Note: the PDK is modified. The flow below ran on IHP SG13G2 with a modified .lib file, in which the cells' delays, pin capacitances and power were randomly rescaled. The results are therefore not those of the original IHP SG13G2. The other PDK files (.lef, .gds, wire RC) are unchanged.

[config.mk]
export PLATFORM = ihp-sg13g2
export DESIGN_NAME = uart_frame_parse
export DESIGN_NICKNAME = d
export VERILOG_FILES = /design/src/rtl/uart_frame_pkg.sv /design/src/rtl/uart_frame_parse_byte_timeout_cnt.sv /design/src/rtl/uart_frame_parse.sv
export SDC_FILE = /design/constraint.sdc
export NUM_CORES = 1
export LEC_CHECK = 0
export BUFFER_PORTS_ARGS = -buffer_cell sg13g2_buf_2
export CAP_MARGIN = 0
export CORE_MARGIN = 20
export CORE_UTILIZATION = 55
export CTS_CLUSTER_DIAMETER = 200
export CTS_CLUSTER_SIZE = 7
export DETAILED_ROUTE_END_ITERATION = 10
export GPL_TIMING_DRIVEN = 0
export LIB_FILES = /design/modified/sg13g2_stdcell_typ_1p20V_25C.lib
export PLACE_DENSITY = 0.79
export RECOVER_POWER = 50
export SLEW_MARGIN = 25
export SYNTH_ARGS = -nofsm -noshare
export SYNTH_HDL_FRONTEND = slang
export SYNTH_SLANG_ARGS = --single-unit
[constraint.sdc]
create_clock -name sclk -period 1 [get_ports sclk]
set_input_delay 0 -clock sclk [delete_from_list [all_inputs] [get_ports sclk]]
set_output_delay 0 -clock sclk [all_outputs]
set_load 0.005 [all_outputs]
[src/rtl/uart_frame_pkg.sv]
// Shared constants and types for the UART command-frame parser.
// Frame on the wire: HDR, OP, ADDR[23:16], ADDR[15:8], ADDR[7:0], DATA, CHK.
package uart_frame_pkg;

  localparam logic [7:0] HDR_DEFAULT   = 8'hAA;
  localparam logic [7:0] OP_BYTE_WRITE = 8'h01;
  localparam logic [7:0] OP_BYTE_ERASE = 8'h02;

  typedef enum logic [1:0] {
    CMD_NONE  = 2'b00,
    CMD_WRITE = 2'b01,
    CMD_ERASE = 2'b10
  } cmd_op_e;

  typedef enum logic [1:0] {
    ERR_OVERRUN  = 2'b00,
    ERR_CHECKSUM = 2'b01,
    ERR_TIMEOUT  = 2'b10,
    ERR_BAD_OP   = 2'b11
  } err_code_e;

  typedef enum logic [2:0] {
    ST_IDLE,
    ST_OP,
    ST_A2,
    ST_A1,
    ST_A0,
    ST_DAT,
    ST_CHK,
    ST_OUT
  } state_e;

  // True while a frame is partially received and the inter-byte timer is live.
  function automatic logic in_frame(input state_e s);
    return (s != ST_IDLE) && (s != ST_OUT);
  endfunction

endpackage

[src/rtl/uart_frame_parse_byte_timeout_cnt.sv]
// Inter-byte timer: cleared by each byte, held at zero when disabled,
// saturates at LIMIT-1 and pulses expire for exactly one cycle on reaching it.
module byte_timeout_cnt #(
  parameter  int unsigned LIMIT = 500000,
  localparam int unsigned W     = (LIMIT > 1) ? $clog2(LIMIT) : 1
) (
  input  logic sclk,
  input  logic rst,
  input  logic en,
  input  logic clr,
  output logic expire
);

  localparam logic [W-1:0] LAST = W'(LIMIT - 1);

  logic [W-1:0] count;
  logic         fired;

  // NOTE: sequential state uses non-blocking assignments so every flop samples pre-edge values.
  always_ff @(posedge sclk or posedge rst) begin
    if (rst) begin
      count <= '0;
      fired <= 1'b0;
    end else if (!en || clr) begin
      count <= '0;
      fired <= 1'b0;
    end else begin
      if (count != LAST) count <= count + 1'b1;
      if (count == LAST) fired <= 1'b1;
    end
  end

  // A byte arriving in the expiry cycle wins, hence the clr gate.
  assign expire = en && !clr && (count == LAST) && !fired;

endmodule

[src/rtl/uart_frame_parse.sv]
// Parses HDR/OP/ADDR/DATA/CHK byte frames from a UART receiver into
// write/erase commands with a valid/ready handshake and error strobes.
module uart_frame_parse
  import uart_frame_pkg::*;
#(
  parameter int unsigned TIMEOUT_CYC = 500000,
  parameter logic [7:0]  HDR         = HDR_DEFAULT
) (
  input  logic        sclk,
  input  logic        rst,
  input  logic [7:0]  po_data,
  input  logic        po_flag,
  input  logic        cmd_ready,
  output logic        cmd_valid,
  output logic [1:0]  cmd_op,
  output logic [23:0] cmd_addr,
  output logic [7:0]  cmd_data,
  output logic        err_flag,
  output logic [1:0]  err_code
);

  state_e    state_q, state_d;
  cmd_op_e   op_q, op_d;
  logic [23:0] addr_q, addr_d;
  logic [7:0]  data_q, data_d;
  logic [7:0]  xor_q, xor_d;
  logic        err_q, err_d;
  err_code_e   code_q, code_d;
  logic        expire;

  byte_timeout_cnt #(.LIMIT(TIMEOUT_CYC)) u_timeout (
    .sclk   (sclk),
    .rst    (rst),
    .en     (in_frame(state_q)),
    .clr    (po_flag),
    .expire (expire)
  );

  always_ff @(posedge sclk or posedge rst) begin
    if (rst) begin
      state_q <= ST_IDLE;
      op_q    <= CMD_NONE;
      addr_q  <= '0;
      data_q  <= '0;
      xor_q   <= '0;
      err_q   <= 1'b0;
      code_q  <= ERR_OVERRUN;
    end else begin
      state_q <= state_d;
      op_q    <= op_d;
      addr_q  <= addr_d;
      data_q  <= data_d;
      xor_q   <= xor_d;
      err_q   <= err_d;
      code_q  <= code_d;
    end
  end

  // NOTE: every output of this block gets a default first, so no path infers a latch.
  always_comb begin
    state_d = state_q;
    op_d    = op_q;
    addr_d  = addr_q;
    data_d  = data_q;
    xor_d   = xor_q;
    err_d   = 1'b0;
    code_d  = code_q;

    unique case (state_q)
      ST_IDLE: begin
        if (po_flag && (po_data == HDR)) begin
          state_d = ST_OP;
          xor_d   = '0;
        end
      end
      ST_OP: begin
        if (po_flag) begin
          if ((po_data == OP_BYTE_WRITE) || (po_data == OP_BYTE_ERASE)) begin
            op_d    = (po_data == OP_BYTE_WRITE) ? CMD_WRITE : CMD_ERASE;
            xor_d   = xor_q ^ po_data;
            state_d = ST_A2;
          end else begin
            state_d = ST_IDLE;
            err_d   = 1'b1;
            code_d  = ERR_BAD_OP;
          end
        end
      end
      ST_A2: begin
        if (po_flag) begin
          addr_d[23:16] = po_data;
          xor_d         = xor_q ^ po_data;
          state_d       = ST_A1;
        end
      end
      ST_A1: begin
        if (po_flag) begin
          addr_d[15:8] = po_data;
          xor_d        = xor_q ^ po_data;
          state_d      = ST_A0;
        end
      end
      ST_A0: begin
        if (po_flag) begin
          addr_d[7:0] = po_data;
          xor_d       = xor_q ^ po_data;
          state_d     = ST_DAT;
        end
      end
      ST_DAT: begin
        if (po_flag) begin
          data_d  = po_data;
          xor_d   = xor_q ^ po_data;
          state_d = ST_CHK;
        end
      end
      ST_CHK: begin
        if (po_flag) begin
          if (po_data == xor_q) begin
            state_d = ST_OUT;
          end else begin
            state_d = ST_IDLE;
            err_d   = 1'b1;
            code_d  = ERR_CHECKSUM;
          end
        end
      end
      ST_OUT: begin
        // A byte here has nowhere to go; it is dropped even on the transfer cycle.
        if (po_flag) begin
          err_d  = 1'b1;
          code_d = ERR_OVERRUN;
        end
        if (cmd_ready) state_d = ST_IDLE;
      end
      default: state_d = ST_IDLE;
    endcase

    // expire is only ever high in a frame state without a byte, so no other error competes.
    if (expire) begin
      state_d = ST_IDLE;
      err_d   = 1'b1;
      code_d  = ERR_TIMEOUT;
    end
  end

  assign cmd_valid = (state_q == ST_OUT);
  assign cmd_op    = op_q;
  assign cmd_addr  = addr_q;
  assign cmd_data  = data_q;
  assign err_flag  = err_q;
  assign err_code  = code_q;

endmodule
[ihp-sg13g2_excerpts/config.mk]
# From ihp-sg13g2/config.mk (excerpt)
# The design's config.mk overrides what is set with ?=.
export DONT_USE_CELLS += \
sg13g2_lgcp_1 \
sg13g2_sighold \
sg13g2_slgcp_1 \
sg13g2_dfrbp_2
export IO_PLACER_V ?= Metal2
export IO_PLACER_H ?= Metal3
export MIN_ROUTING_LAYER    ?= Metal2
export MAX_ROUTING_LAYER    ?= Metal5
[ihp-sg13g2_excerpts/tech.lef]
# From ihp-sg13g2/lef/sg13g2_tech.lef (excerpt)
LAYER Metal1
  TYPE ROUTING ;
  DIRECTION HORIZONTAL ;
  PITCH 0.42 ;
  WIDTH 0.16 ;
END Metal1
LAYER Metal2
  TYPE ROUTING ;
  DIRECTION VERTICAL ;
  PITCH 0.48 ;
  WIDTH 0.20 ;
END Metal2
LAYER Metal3
  TYPE ROUTING ;
  DIRECTION HORIZONTAL ;
  PITCH 0.42 ;
  WIDTH 0.20 ;
END Metal3
LAYER Metal4
  TYPE ROUTING ;
  DIRECTION VERTICAL ;
  PITCH 0.48 ;
  WIDTH 0.20 ;
END Metal4
LAYER Metal5
  TYPE ROUTING ;
  DIRECTION HORIZONTAL ;
  PITCH 0.42 ;
  WIDTH 0.20 ;
END Metal5
# From ihp-sg13g2/lef/sg13g2_stdcell.lef (excerpt)
SITE CoreSite
  CLASS CORE ;
  SIZE 0.48 BY 3.78 ;
END CoreSite
[ihp-sg13g2_excerpts/setRC.tcl]
# From ihp-sg13g2/setRC.tcl (excerpt)
# Resistance in kohm and capacitance in pF, per um of wire. Final timing uses extracted values instead.
set_layer_rc -layer Metal2 -resistance 2.53519E-03 -capacitance 1.69121E-04
set_layer_rc -layer Metal3 -resistance 1.54329E-03 -capacitance 1.82832E-04
set_layer_rc -layer Metal4 -resistance 6.31424E-04 -capacitance 1.66454E-04
set_layer_rc -layer Metal5 -resistance 6.84051E-04 -capacitance 8.57431E-05
set_wire_rc -signal -resistance 2.07259E-03 -capacitance 1.73072E-04
set_wire_rc -clock -resistance 2.48603E-03 -capacitance 1.44812E-04
[ihp-sg13g2_excerpts/modified/cells.lib]
/* modified .lib (not the original values) */
/* An excerpt, not the whole library; the values are the modified ones that the flow read. It holds,
   for a selection of cell families, the type with the most instances after synthesis. It also
   covers part of the worst setup path after synthesis. Some of that path's arcs have their delay
   table, with only the index points near the path's slews and loads. Where several tables fit an
   arc's edges, the slowest sets its delay; tables that set no delay on this path are left out.
   Further tables are examples, with their first few index points only. Everything else is left out.
   */
/* /design/modified/sg13g2_stdcell_typ_1p20V_25C.lib (modified) */
library (sg13g2_stdcell_typ_1p20V_25C) {
  delay_model : table_lookup;
  capacitive_load_unit (1,pf);
  leakage_power_unit : "1pW";
  time_unit : "1ns";
  voltage_unit : "1V";
  nom_voltage : 1.2;
  power_lut_template (POWER_7x7ds1) {
    variable_1 : input_transition_time;
    variable_2 : total_output_net_capacitance;
  }
  lu_table_template (TIMING_DELAY_7x7ds1) {
    variable_1 : input_net_transition;
    variable_2 : total_output_net_capacitance;
  }
  power_lut_template (passive_POWER_7x1ds1) {
    variable_1 : input_transition_time;
  }
  cell (sg13g2_a21oi_1) {
    area : 9.072;
    cell_leakage_power : 92.7264;
    pin (Y) {
      direction : "output";
      function : "!((A1*A2)+B1)";
      max_capacitance : 0.3;
      timing () {
        related_pin : "A1";
        timing_sense : negative_unate;
        timing_type : combinational;
        cell_rise (TIMING_DELAY_7x7ds1) {
          index_1 ("0.0186, 0.0966");
          index_2 ("0.001, 0.0234, 0.039");
          values ( \
            "0.0337753, 0.128666, 0.19349", \
            "0.0523064, 0.152037, 0.217166" \
          );
        }
      }
    }
    pin (A1) {
      direction : "input";
      capacitance : 0.00322489;
      rise_capacitance : 0.00319493;
      fall_capacitance : 0.00325485;
    }
    pin (A2) {
      direction : "input";
      capacitance : 0.00326295;
      rise_capacitance : 0.00331253;
      fall_capacitance : 0.00321338;
    }
    pin (B1) {
      direction : "input";
      capacitance : 0.00307977;
      rise_capacitance : 0.00315522;
      fall_capacitance : 0.00300434;
    }
  }
  cell (sg13g2_and2_1) {
    area : 9.072;
    cell_leakage_power : 206.415;
    pin (X) {
      direction : "output";
      function : "(A*B)";
      max_capacitance : 0.3;
    }
    pin (A) {
      direction : "input";
      capacitance : 0.0021866;
      rise_capacitance : 0.00218816;
      fall_capacitance : 0.00218504;
    }
    pin (B) {
      direction : "input";
      capacitance : 0.00218106;
      rise_capacitance : 0.00222697;
      fall_capacitance : 0.00213516;
    }
  }
  cell (sg13g2_and4_1) {
    area : 14.5152;
    pin (X) {
      direction : "output";
      function : "(A*B*C*D)";
      max_capacitance : 0.3;
      timing () {
        related_pin : "B";
        timing_sense : positive_unate;
        timing_type : combinational;
        cell_rise (TIMING_DELAY_7x7ds1) {
          index_1 ("0.0186, 0.0966");
          index_2 ("0.001, 0.0234, 0.039");
          values ( \
            "0.126307, 0.208689, 0.253205", \
            "0.155476, 0.23814, 0.283123" \
          );
        }
      }
      timing () {
        related_pin : "D";
        timing_sense : positive_unate;
        timing_type : combinational;
        cell_rise (TIMING_DELAY_7x7ds1) {
          index_1 ("0.0966, 0.174, 0.3294");
          index_2 ("0.001, 0.0234");
          values ( \
            "0.165943, 0.24834", \
            "0.186266, 0.269698", \
            "0.21751, 0.303626" \
          );
        }
      }
    }
    pin (A) {
      direction : "input";
      capacitance : 0.002038;
      rise_capacitance : 0.0020265;
      fall_capacitance : 0.0020495;
    }
    pin (B) {
      direction : "input";
      capacitance : 0.00214638;
      rise_capacitance : 0.00217602;
      fall_capacitance : 0.00211673;
    }
    pin (C) {
      direction : "input";
      capacitance : 0.00214242;
      rise_capacitance : 0.00218007;
      fall_capacitance : 0.00210477;
    }
    pin (D) {
      direction : "input";
      capacitance : 0.00214927;
      rise_capacitance : 0.00219504;
      fall_capacitance : 0.00210349;
    }
  }
  cell (sg13g2_buf_1) {
    area : 7.2576;
    cell_leakage_power : 113.627;
    pin (X) {
      direction : "output";
      function : "A";
      max_capacitance : 0.3;
      timing () {
        related_pin : "A";
        timing_sense : positive_unate;
        timing_type : combinational;
        cell_rise (TIMING_DELAY_7x7ds1) {
          index_1 ("0.0186, 0.0966");
          index_2 ("0.001, 0.0234, 0.039");
          values ( \
            "0.0313116, 0.0726485, 0.100101", \
            "0.0522738, 0.0940136, 0.121511" \
          );
        }
      }
    }
    pin (A) {
      direction : "input";
      capacitance : 0.00196915;
      rise_capacitance : 0.00199468;
      fall_capacitance : 0.00194362;
    }
  }
  cell (sg13g2_dfrbpq_1) {
    area : 48.9888;
    cell_leakage_power : 775.984;
    pin (Q) {
      direction : "output";
      function : "IQ";
      max_capacitance : 0.3;
      timing () {
        related_pin : "CLK";
        timing_sense : non_unate;
        timing_type : rising_edge;
        cell_rise (TIMING_DELAY_7x7ds1) {
          index_1 ("0.0186, 0.0966, 0.174");
          index_2 ("0.001, 0.0234");
          values ( \
            "0.132865, 0.188323", \
            "0.164801, 0.220747", \
            "0.186619, 0.242462" \
          );
        }
      }
    }
    pin (CLK) {
      direction : "input";
      capacitance : 0.00196647;
      rise_capacitance : 0.00210824;
      fall_capacitance : 0.00180108;
      internal_power () {
        rise_power (passive_POWER_7x1ds1) {
          index_1 ("0.0186, 0.0966");
          values ( \
            "0.0140294, 0.0135388" \
          );
        }
      }
    }
    pin (D) {
      direction : "input";
      capacitance : 0.00100793;
      rise_capacitance : 0.00100077;
      fall_capacitance : 0.0010151;
    }
    pin (RESET_B) {
      direction : "input";
      capacitance : 0.00361153;
      rise_capacitance : 0.00361858;
      fall_capacitance : 0.00360565;
    }
    ff (IQ,IQN) {
      clear : "RESET_B'";
      clocked_on : "CLK";
      next_state : "D";
    }
  }
  cell (sg13g2_inv_1) {
    area : 5.4432;
    cell_leakage_power : 85.0543;
    pin (Y) {
      direction : "output";
      function : "!(A)";
      max_capacitance : 0.3;
      timing () {
        related_pin : "A";
        timing_sense : negative_unate;
        timing_type : combinational;
        cell_rise (TIMING_DELAY_7x7ds1) {
          index_1 ("0.0186, 0.0966, 0.174");
          index_2 ("0.001, 0.0234, 0.039");
          values ( \
            "0.0131614, 0.054334, 0.0820077", \
            "0.0254934, 0.0815226, 0.110299", \
            "0.031654, 0.103059, 0.135192" \
          );
        }
      }
    }
    pin (A) {
      direction : "input";
      capacitance : 0.00215059;
      rise_capacitance : 0.0021894;
      fall_capacitance : 0.00211178;
    }
  }
  cell (sg13g2_mux2_1) {
    area : 18.144;
    cell_leakage_power : 268.51;
    pin (X) {
      direction : "output";
      function : "(!S*A0)+(S*A1)";
      max_capacitance : 0.3;
      timing () {
        related_pin : "A0";
        timing_sense : positive_unate;
        timing_type : combinational;
        cell_rise (TIMING_DELAY_7x7ds1) {
          index_1 ("0.0186, 0.0966, 0.174");
          index_2 ("0.001, 0.0234, 0.039");
          values ( \
            "0.0785401, 0.148746, 0.192875", \
            "0.113845, 0.184382, 0.228606", \
            "0.13787, 0.209294, 0.253661" \
          );
        }
      }
      internal_power () {
        related_pin : "S";
        rise_power (POWER_7x7ds1) {
          index_1 ("0.0186, 0.0966, 0.174");
          index_2 ("0.001, 0.0234, 0.039");
          values ( \
            "0.0087137, 0.00907908, 0.00910548", \
            "0.00862601, 0.00897286, 0.00902892", \
            "0.00859606, 0.00887494, 0.00893408" \
          );
        }
      }
    }
    pin (A0) {
      direction : "input";
      capacitance : 0.00244688;
      rise_capacitance : 0.00248425;
      fall_capacitance : 0.00240951;
    }
    pin (A1) {
      direction : "input";
      capacitance : 0.00253846;
      rise_capacitance : 0.00257567;
      fall_capacitance : 0.00250124;
    }
    pin (S) {
      direction : "input";
      capacitance : 0.00444427;
      rise_capacitance : 0.004485;
      fall_capacitance : 0.00440355;
    }
  }
  cell (sg13g2_nand2_1) {
    area : 7.2576;
    cell_leakage_power : 126.743;
    pin (Y) {
      direction : "output";
      function : "!(A*B)";
      max_capacitance : 0.3;
    }
    pin (A) {
      direction : "input";
      capacitance : 0.0031168;
      rise_capacitance : 0.00316185;
      fall_capacitance : 0.00307176;
    }
    pin (B) {
      direction : "input";
      capacitance : 0.00321637;
      rise_capacitance : 0.00334371;
      fall_capacitance : 0.00308902;
    }
  }
  cell (sg13g2_nand2_2) {
    area : 10.8864;
    pin (Y) {
      direction : "output";
      function : "!(A*B)";
      max_capacitance : 0.6;
      timing () {
        related_pin : "B";
        timing_sense : negative_unate;
        timing_type : combinational;
        cell_fall (TIMING_DELAY_7x7ds1) {
          index_1 ("0.0186, 0.0966, 0.174");
          index_2 ("0.001, 0.0468");
          values ( \
            "0.0234779, 0.0932295", \
            "0.0401488, 0.119107", \
            "0.0495084, 0.141192" \
          );
        }
      }
    }
    pin (A) {
      direction : "input";
      capacitance : 0.00603895;
      rise_capacitance : 0.00613896;
      fall_capacitance : 0.00593895;
    }
    pin (B) {
      direction : "input";
      capacitance : 0.00617018;
      rise_capacitance : 0.00642849;
      fall_capacitance : 0.00591187;
    }
  }
  cell (sg13g2_nor2_1) {
    area : 7.2576;
    cell_leakage_power : 108.63;
    pin (Y) {
      direction : "output";
      function : "!(A+B)";
      max_capacitance : 0.3;
      timing () {
        related_pin : "A";
        timing_sense : negative_unate;
        timing_type : combinational;
        cell_rise (TIMING_DELAY_7x7ds1) {
          index_1 ("0.0186, 0.0966, 0.174");
          index_2 ("0.001, 0.0234, 0.039");
          values ( \
            "0.0314609, 0.129688, 0.197022", \
            "0.049208, 0.15303, 0.220591", \
            "0.058851, 0.173397, 0.241819" \
          );
        }
      }
      internal_power () {
        related_pin : "B";
        rise_power (POWER_7x7ds1) {
          index_1 ("0.0186, 0.0966, 0.174");
          index_2 ("0.001, 0.0234");
          values ( \
            "0.00141704, 0.00168208", \
            "0.00136412, 0.0015214", \
            "0.00146187, 0.00150737" \
          );
        }
      }
    }
    pin (A) {
      direction : "input";
      capacitance : 0.00319271;
      rise_capacitance : 0.00316279;
      fall_capacitance : 0.00322264;
    }
    pin (B) {
      direction : "input";
      capacitance : 0.00306501;
      rise_capacitance : 0.00314241;
      fall_capacitance : 0.00298761;
    }
  }
  cell (sg13g2_o21ai_1) {
    area : 9.072;
    cell_leakage_power : 163.366;
    pin (Y) {
      direction : "output";
      function : "!((A1+A2)*B1)";
      max_capacitance : 0.3;
      timing () {
        related_pin : "A1";
        timing_sense : negative_unate;
        timing_type : combinational;
        cell_rise (TIMING_DELAY_7x7ds1) {
          index_1 ("0.0186, 0.0966, 0.174");
          index_2 ("0.001, 0.0234");
          values ( \
            "0.0795414, 0.266116", \
            "0.113464, 0.304678", \
            "0.135522, 0.33768" \
          );
        }
      }
    }
    pin (A1) {
      direction : "input";
      capacitance : 0.0023938;
      rise_capacitance : 0.00245957;
      fall_capacitance : 0.00232803;
    }
    pin (A2) {
      direction : "input";
      capacitance : 0.00237183;
      rise_capacitance : 0.00250455;
      fall_capacitance : 0.0022391;
    }
    pin (B1) {
      direction : "input";
      capacitance : 0.00227884;
      rise_capacitance : 0.00234273;
      fall_capacitance : 0.00221494;
    }
  }
  cell (sg13g2_or3_1) {
    area : 12.7008;
    cell_leakage_power : 162.158;
    pin (X) {
      direction : "output";
      function : "(A+B+C)";
      max_capacitance : 0.3;
      timing () {
        related_pin : "A";
        timing_sense : positive_unate;
        timing_type : combinational;
        cell_rise (TIMING_DELAY_7x7ds1) {
          index_1 ("0.0186, 0.0966, 0.174");
          index_2 ("0.001, 0.0234, 0.039");
          values ( \
            "0.0626197, 0.128231, 0.17063", \
            "0.102279, 0.168273, 0.210633", \
            "0.129242, 0.196295, 0.238618" \
          );
        }
      }
    }
    pin (A) {
      direction : "input";
      capacitance : 0.00189379;
      rise_capacitance : 0.00190151;
      fall_capacitance : 0.00188607;
    }
    pin (B) {
      direction : "input";
      capacitance : 0.00184517;
      rise_capacitance : 0.001872;
      fall_capacitance : 0.00181834;
    }
    pin (C) {
      direction : "input";
      capacitance : 0.00175425;
      rise_capacitance : 0.00182455;
      fall_capacitance : 0.00168395;
    }
  }
  cell (sg13g2_xnor2_1) {
    area : 14.5152;
    pin (Y) {
      direction : "output";
      function : "!(A^B)";
      max_capacitance : 0.3;
      timing () {
        related_pin : "B";
        timing_sense : positive_unate;
        timing_type : combinational;
        when : "A";
        cell_rise (TIMING_DELAY_7x7ds1) {
          index_1 ("0.0186, 0.0966");
          index_2 ("0.001, 0.0234, 0.039");
          values ( \
            "0.0612647, 0.121406, 0.159934", \
            "0.0902979, 0.151796, 0.190681" \
          );
        }
      }
    }
    pin (A) {
      direction : "input";
      capacitance : 0.00590288;
      rise_capacitance : 0.00593773;
      fall_capacitance : 0.00586803;
    }
    pin (B) {
      direction : "input";
      capacitance : 0.00534273;
      rise_capacitance : 0.00536509;
      fall_capacitance : 0.00532036;
    }
  }
  cell (sg13g2_xor2_1) {
    area : 14.5152;
    cell_leakage_power : 212.54;
    pin (X) {
      direction : "output";
      function : "(A^B)";
      max_capacitance : 0.3;
    }
    pin (A) {
      direction : "input";
      capacitance : 0.00603253;
      rise_capacitance : 0.00610433;
      fall_capacitance : 0.00596072;
    }
    pin (B) {
      direction : "input";
      capacitance : 0.00539239;
      rise_capacitance : 0.00547761;
      fall_capacitance : 0.00530717;
    }
  }
}
Results with the modified .lib:
# Yosys cells after proc, flatten, opt, wreduce, memory -nomap -nowiden
# Index checks and enable logic that the tools add are counted.
[totals]
register_bits = 68
output_inout_bits = 38
word_cells = 103
inputBits = 12
[classes]
reduce_logical = 25
eq_ne = 29
bitwise_logic = 1
n_addsub = 1
n_mux = 36
[ops]
columns = ["operator", "n"]
rows = [
  ["19-bit 2-to-1 mux", 2],
  ["8-bit 2-to-1 mux", 4],
  ["3-bit 2-to-1 mux", 10],
  ["3-bit inequality test, second input constant", 10],
  ["3-bit case mux with 8 select lines", 1],
  ["8-bit case mux with 3 select lines", 1],
  ["19-bit by 1-bit adder with 19-bit output, second input constant", 1],
  ["19-bit == test, second input constant", 1],
  ["19-bit inequality test, second input constant", 1],
  ["2-bit 2-to-1 mux", 8],
  ["3-bit == test, second input constant", 4],
  ["8-bit by 1-bit == test with 1-bit output, second input constant", 1],
  ["8-bit by 2-bit == test with 1-bit output, second input constant", 1],
  ["8-bit == test", 1],
  ["8-bit == test, second input constant", 1],
  ["1-bit 2-to-1 mux", 8],
  ["2-bit AND reduction", 4],
  ["8-bit AND reduction", 1],
  ["8-bit XOR", 1],
  ["3-bit by 2-bit == test with 1-bit output, second input constant", 2],
  ["2-bit inequality test, second input constant", 3],
  ["3-bit by 2-bit inequality test with 1-bit output, second input constant", 2],
  ["2-bit case mux with 3 select lines", 1],
  ["6-bit AND reduction", 1],
  ["13 further kinds", 22],
]

# Longest topological paths before layout
[depth]
ltp_word = 7
ltp_mapped = 9
mapped_depth_nobuf = 7

# Modules after synthesis
# From an unflattened synthesis, not the netlist that was laid out.
[hier_totals]
hier_cells = 328
hier_area_um2 = 6462.8
[modules_own_cells]
columns = ["module", "area_each_um2", "cells_each", "seq_area_each_um2", "n_inst"]
rows = [
  ["uart_frame_parse", 4537.7, 218, 2351.5, 1],
  ["byte_timeout_cnt", 1925.1, 110, 979.8, 1],
]

# Least setup slack after synthesis
# OpenSTA, ideal clock, no wires.
[synth_path]
path_type = "flip-flop to flip-flop"
startpoint = "register u_timeout.count[0]"
endpoint = "register u_timeout.count[12]"
setup_slack_ns = 0.087
arrival_ns = 0.813
synth_period_minus_slack_ns = 0.913
t_required_ns = 0.900
path_stages_with_launch = 7
n_path_buf = 0
setup_ns = 0.100
cell_sequence = "dfrbpq_1 and4_1 nand2_2 nor2_1 and4_1 xnor2_1 nor2_1"
[synth_between]
elab_chain_cells = 3
word_cells_on_any_way = 5
classes_between = "add/sub: 1; eq/ne: 1; mux: 2; reduce/logical: 1"
[synth_lines]
columns = ["item", "line_no", "source"]
rows = [
  ["start, declared", "uart_frame_parse_byte_timeout_cnt.sv:16", "logic [W-1:0] count;"],
  ["start signal, assigned", "uart_frame_parse_byte_timeout_cnt.sv:28", "if (count != LAST) count <= count + 1'b1;"],
  ["19-bit by 1-bit adder with 19-bit output", "uart_frame_parse_byte_timeout_cnt.sv:28", ""],
  ["19-bit 2-to-1 mux", "uart_frame_parse_byte_timeout_cnt.sv:28", ""],
  ["19-bit 2-to-1 mux", "uart_frame_parse_byte_timeout_cnt.sv:24", "end else if (!en || clr) begin"],
]
# Several ways; a longest one is shown, not always the timed one. The select of a mux whose other input is x is not followed.
# A chain may end at the register's enable or synchronous reset.

# Worst setup path in the final report
[layout_path]
startpoint = "register u_timeout.count[1]"
endpoint = "register u_timeout.count[12]"
# The elaborated chain is that of the path after synthesis.

# The excerpt's cells in the synthesized netlist
[synth_cells_by_type]
columns = ["lib_cell", "n", "area_um2"]
rows = [
  ["dfrbpq_1", 68, 3331.2],
  ["nor2_1", 39, 283.0],
  ["o21ai_1", 29, 263.1],
  ["mux2_1", 28, 508.0],
  ["nand2_1", 22, 159.7],
  ["xor2_1", 17, 246.8],
  ["a21oi_1", 11, 99.8],
  ["buf_1", 8, 58.1],
  ["inv_1", 8, 43.5],
  ["xnor2_1", 6, 87.1],
  ["and2_1", 5, 45.4],
  ["and4_1", 2, 29.0],
  ["or3_1", 2, 25.4],
  ["nand2_2", 1, 10.9],
  ["types not in the excerpt (21)", 66, 861.8],
  ["all cells", 312, 6052.8],
]

# Slew, load and delay along the worst setup path after synthesis
# OpenSTA, ideal clock, no wires.
[synth_launch]
path_type = "flip-flop to flip-flop"
launch_clock_arrival_ns = 0.0000
[synth_arcs]
columns = ["lib_cell", "pins", "edges", "input_slew_ns", "load_pF", "cell_delay_ns"]
rows = [
  ["dfrbpq_1", "CLK -> Q", "rise -> rise", 0.0000, 0.0172, 0.1652],
  ["and4_1", "B -> X", "rise -> rise", 0.0673, 0.0118, 0.1843],
  ["nand2_2", "B -> Y", "rise -> fall", 0.0719, 0.0254, 0.0753],
  ["nor2_1", "A -> Y", "fall -> rise", 0.0624, 0.0142, 0.1014],
  ["and4_1", "D -> X", "rise -> rise", 0.1067, 0.0054, 0.1847],
  ["xnor2_1", "B -> Y", "rise -> rise", 0.0479, 0.0031, 0.0780],
  ["nor2_1", "B -> Y", "rise -> fall", 0.0548, 0.0010, 0.0239],
]
[synth_path_end]
arrival_ns = 0.8127
t_required_ns = 0.8996
setup_slack_ns = 0.0870

Results with the modified .lib:
==> metrics.txt <==
status=finished with violations; failing checks=max-fanout violations; Max Cap Viol=0; IO Count=50; count leader, synth=dfrbpq_1; die area=21000 um2; clk slew on worst S/H paths=20 ps; Die Y=145 um; Cell Area, Synth=6050 um2; r2r worst-path depth=6; Clk Latency, worst-skew pair=190 ps; max-fanout violation count=1; number of vias per cell=6.14; Top FF cell, synth=dfrbpq_1; fin. max-slew vios=0; first-pass GRT wire length=16600 um; CP Capture Type=flip-flop; cell count after synthesis=between 300 and 400; Slowest-stage cell, CP=and4_1; peak supply drop=17300 uV; period utilization=95.4%; arrival time at the worst endpoint=1040 ps; Post-Route Hold Slack=approximately 26 ps; DRT iter0 DRCs=135; DP HPWL=a little under 8000 um; Post-Syn Nets=324; Slowest Stage Delay on Critical Path=210 ps; CTS sink cnt=68; CP startpoint kind=flip-flop; P_leak=289 nW; Initial Utilization=56.7%; number of CTS-inserted buffers=17; clock skew=4.63 ps; die width=145 um; top cell type by total area after synthesis=dfrbpq_1; Crit Path Class=reg -> reg; Non-Filler Instances=approximately 430; share of cells above drive strength 1=20.0%; Post-Route WL=10800 um; count of state elements after synthesis=68; YS warnings=1; Fmax achieved=1050 MHz; Clk Tree Root Cell=buf_4; Final setup viols=0; post-synthesis cell type count=35; total power=7.82 mW; CTS Buffer Depth=2; register area share after synthesis=a little under three fifths; synthesized area per cell=just under 20 um2; delay-heaviest family, CP=simple AND/OR/NAND/NOR gates; GRT Residual Overflow=0; Area growth syn-to-layout=21.1%; Worst Path Buf+Inv=0; DR vias=2648; Worst Hold Depth=2; crit-path most repeated cell=and4_1; antenna cells=0; Final Hold Vio Count=0; # Taps=0; Routed wire per std cell=about 25 um; DR pass1 iterations=4; cell count along the critical path=6; top cell type's share of synthesized area=a little under three fifths; Area contributors post-synth=dfrbpq_1 55%, mux2_1 8.4%, nor2_1 4.7%; cells along the critical path=and4_1, nand2_2, nor2_2, and4_1, xnor2_1, nor2_1; dpl cells=379; Worst Path Required=approximately 1100 ps; largest net degree at the start of global routing=17; crit-path max FO=5; DRC Markers=0; port bufs=44; Period minus WS final=between 900 and 1000 ps; number of global-route vias before repair=between 2000 and 3000; GRT Resource Usage Total=under 10%; CTS tree=built; Final GP Congestion=0.517; Post-synth top cells=68 x dfrbpq_1, 39 x nor2_1, 29 x o21ai_1; Core Region=10700 um2; pwr dens=1070 nW/um2; Worst Hold Class=in -> reg; worst slew pin tran=171 ps; Nets=433; Slew HR=93.2%; unrepaired setup endpoints after global routing=true; antenna violations before repair=0; H-Tree Depth=4; Row Count=27; ANT nets after route=0
-- through the flow --
stage / TNS, ps / area [um2] / setup WS [ps] / utilization [%]
6_report: 0 / 7330 / 45.9 / 68.6
5_1_grt: -13.4 / 7330 / -9.31 / 68.6
4_1_cts: 0 / 7250 / 2.26 / 67.9
3_5_place_dp: -648 / 6620 / -86.3 / 62.0
3_3_place_gp: -141 / 6450 / -79.4 / 60.4
2_1_floorplan: 0 / 6050 / 87.0 / -
-- flip-flops by register name, summed over array words and instances, names as in the netlist --
name             count
cmd_addr            24
u_timeout.count     19
cmd_data             8
xor_q                8
state_q              3
cmd_op               2
err_code             2
err_flag             1
u_timeout.fired      1
-- area by class of cell --
| type | instances | area, um2 |
|---|---|---|
| clock inverter | 12 | 65.3 |
| inverter | 8 | 43.5 |
| sequential | 68 | 3340 |
| fill | 474 | 3350 |
| multi-input combinational | 219 | 2430 |
| clock buffer | 17 | 392 |
| timing repair buffer | 91 | 791 |
| buffer | 16 | 270 |
-- routing by layer --
metal / GRT usage (%) / wire length [um] / vias up / part of all wire (%)
Metal3: 11.7 / 4760 / 83 / 44
Metal1: - / - / 1352 / -
Metal4: 0.176 / 474 / 0 / 4.4
Metal2: 17.3 / 5550 / 1213 / 51
Metal5: 0 / 0 / - / 0
-- worst reg2reg max path, stage delays in order (launching register included) --
cell	delay (ps)
dfrbpq_1	180
and4_1	210
nand2_2	90
nor2_2	90
and4_1	180
xnor2_1	80
nor2_1	30
-- worst paths after layout --
| kind | startpoint | slack, ps | endpoint |
|---|---|---|---|
| setup / recovery | u_timeout.count[1] | 50 | u_timeout.count[12] |
| hold / removal | po_data[6] | 30 | cmd_addr[22] |
| setup reg to reg | u_timeout.count[1] | 50 | u_timeout.count[12] |
| hold reg to reg | u_timeout.fired | 240 | u_timeout.fired |
| max in group asynchronous | rst | 670 | err_code[0] |
| min in group asynchronous | rst | 70 | u_timeout.count[3] |
-- power breakdown --
group / internal, mW / total (mW) / switching, mW
Combinational: 0.314 / 0.562 / 0.248
Sequential: 5.16 / 5.26 / 0.0984
Clock: 1.39 / 2.00 / 0.612
-- placed cells by master (no fill, tap or decap), types with 2 or more instances in the layout --
master	synthesis	layout
dfrbpq_1	68	65
buf_2	0	39
buf_8	6	22
inv_1	8	20
and4_1	2	2
a21oi_1	11	11
or3_1	2	2
nand4_1	8	8
buf_4	2	3
buf_1	8	52
mux2_1	28	28
a22oi_1	2	2
xnor2_1	6	6
nand3_1	9	9
nand2_2	1	3
dfrbpq_2	0	3
mux2_2	4	4
nor2_2	0	3
nor2b_1	6	6
o21ai_1	29	29
nor4_1	3	3
nor3_1	8	7
a21o_1	2	2
and2_1	5	5
nor3_2	2	3
nand2_1	22	20
xor2_1	17	17
dlygate4sd3_1	0	7
nand2b_1	5	5
nor2_1	39	36
-- cell families after synthesis --
logic type,count (synthesis),synth area share [%]
xor gates and xnor gates,23,5.52
muxes,32,9.71
buffers and inverters,25,5.25
AOI/OAI and AO/OA,47,7.49
and+or+nand+nor,117,17.0
DFF,68,55.0
-- what timing repair did --
item	CTS	global route
setup buffers	5	12
resized for setup	5	10
hold buffers	7	0
setup endpoints to repair	25	29
pin swaps	3	9
endpoints found under the hold margin	17	0
(Power assumes the default switching activity.)
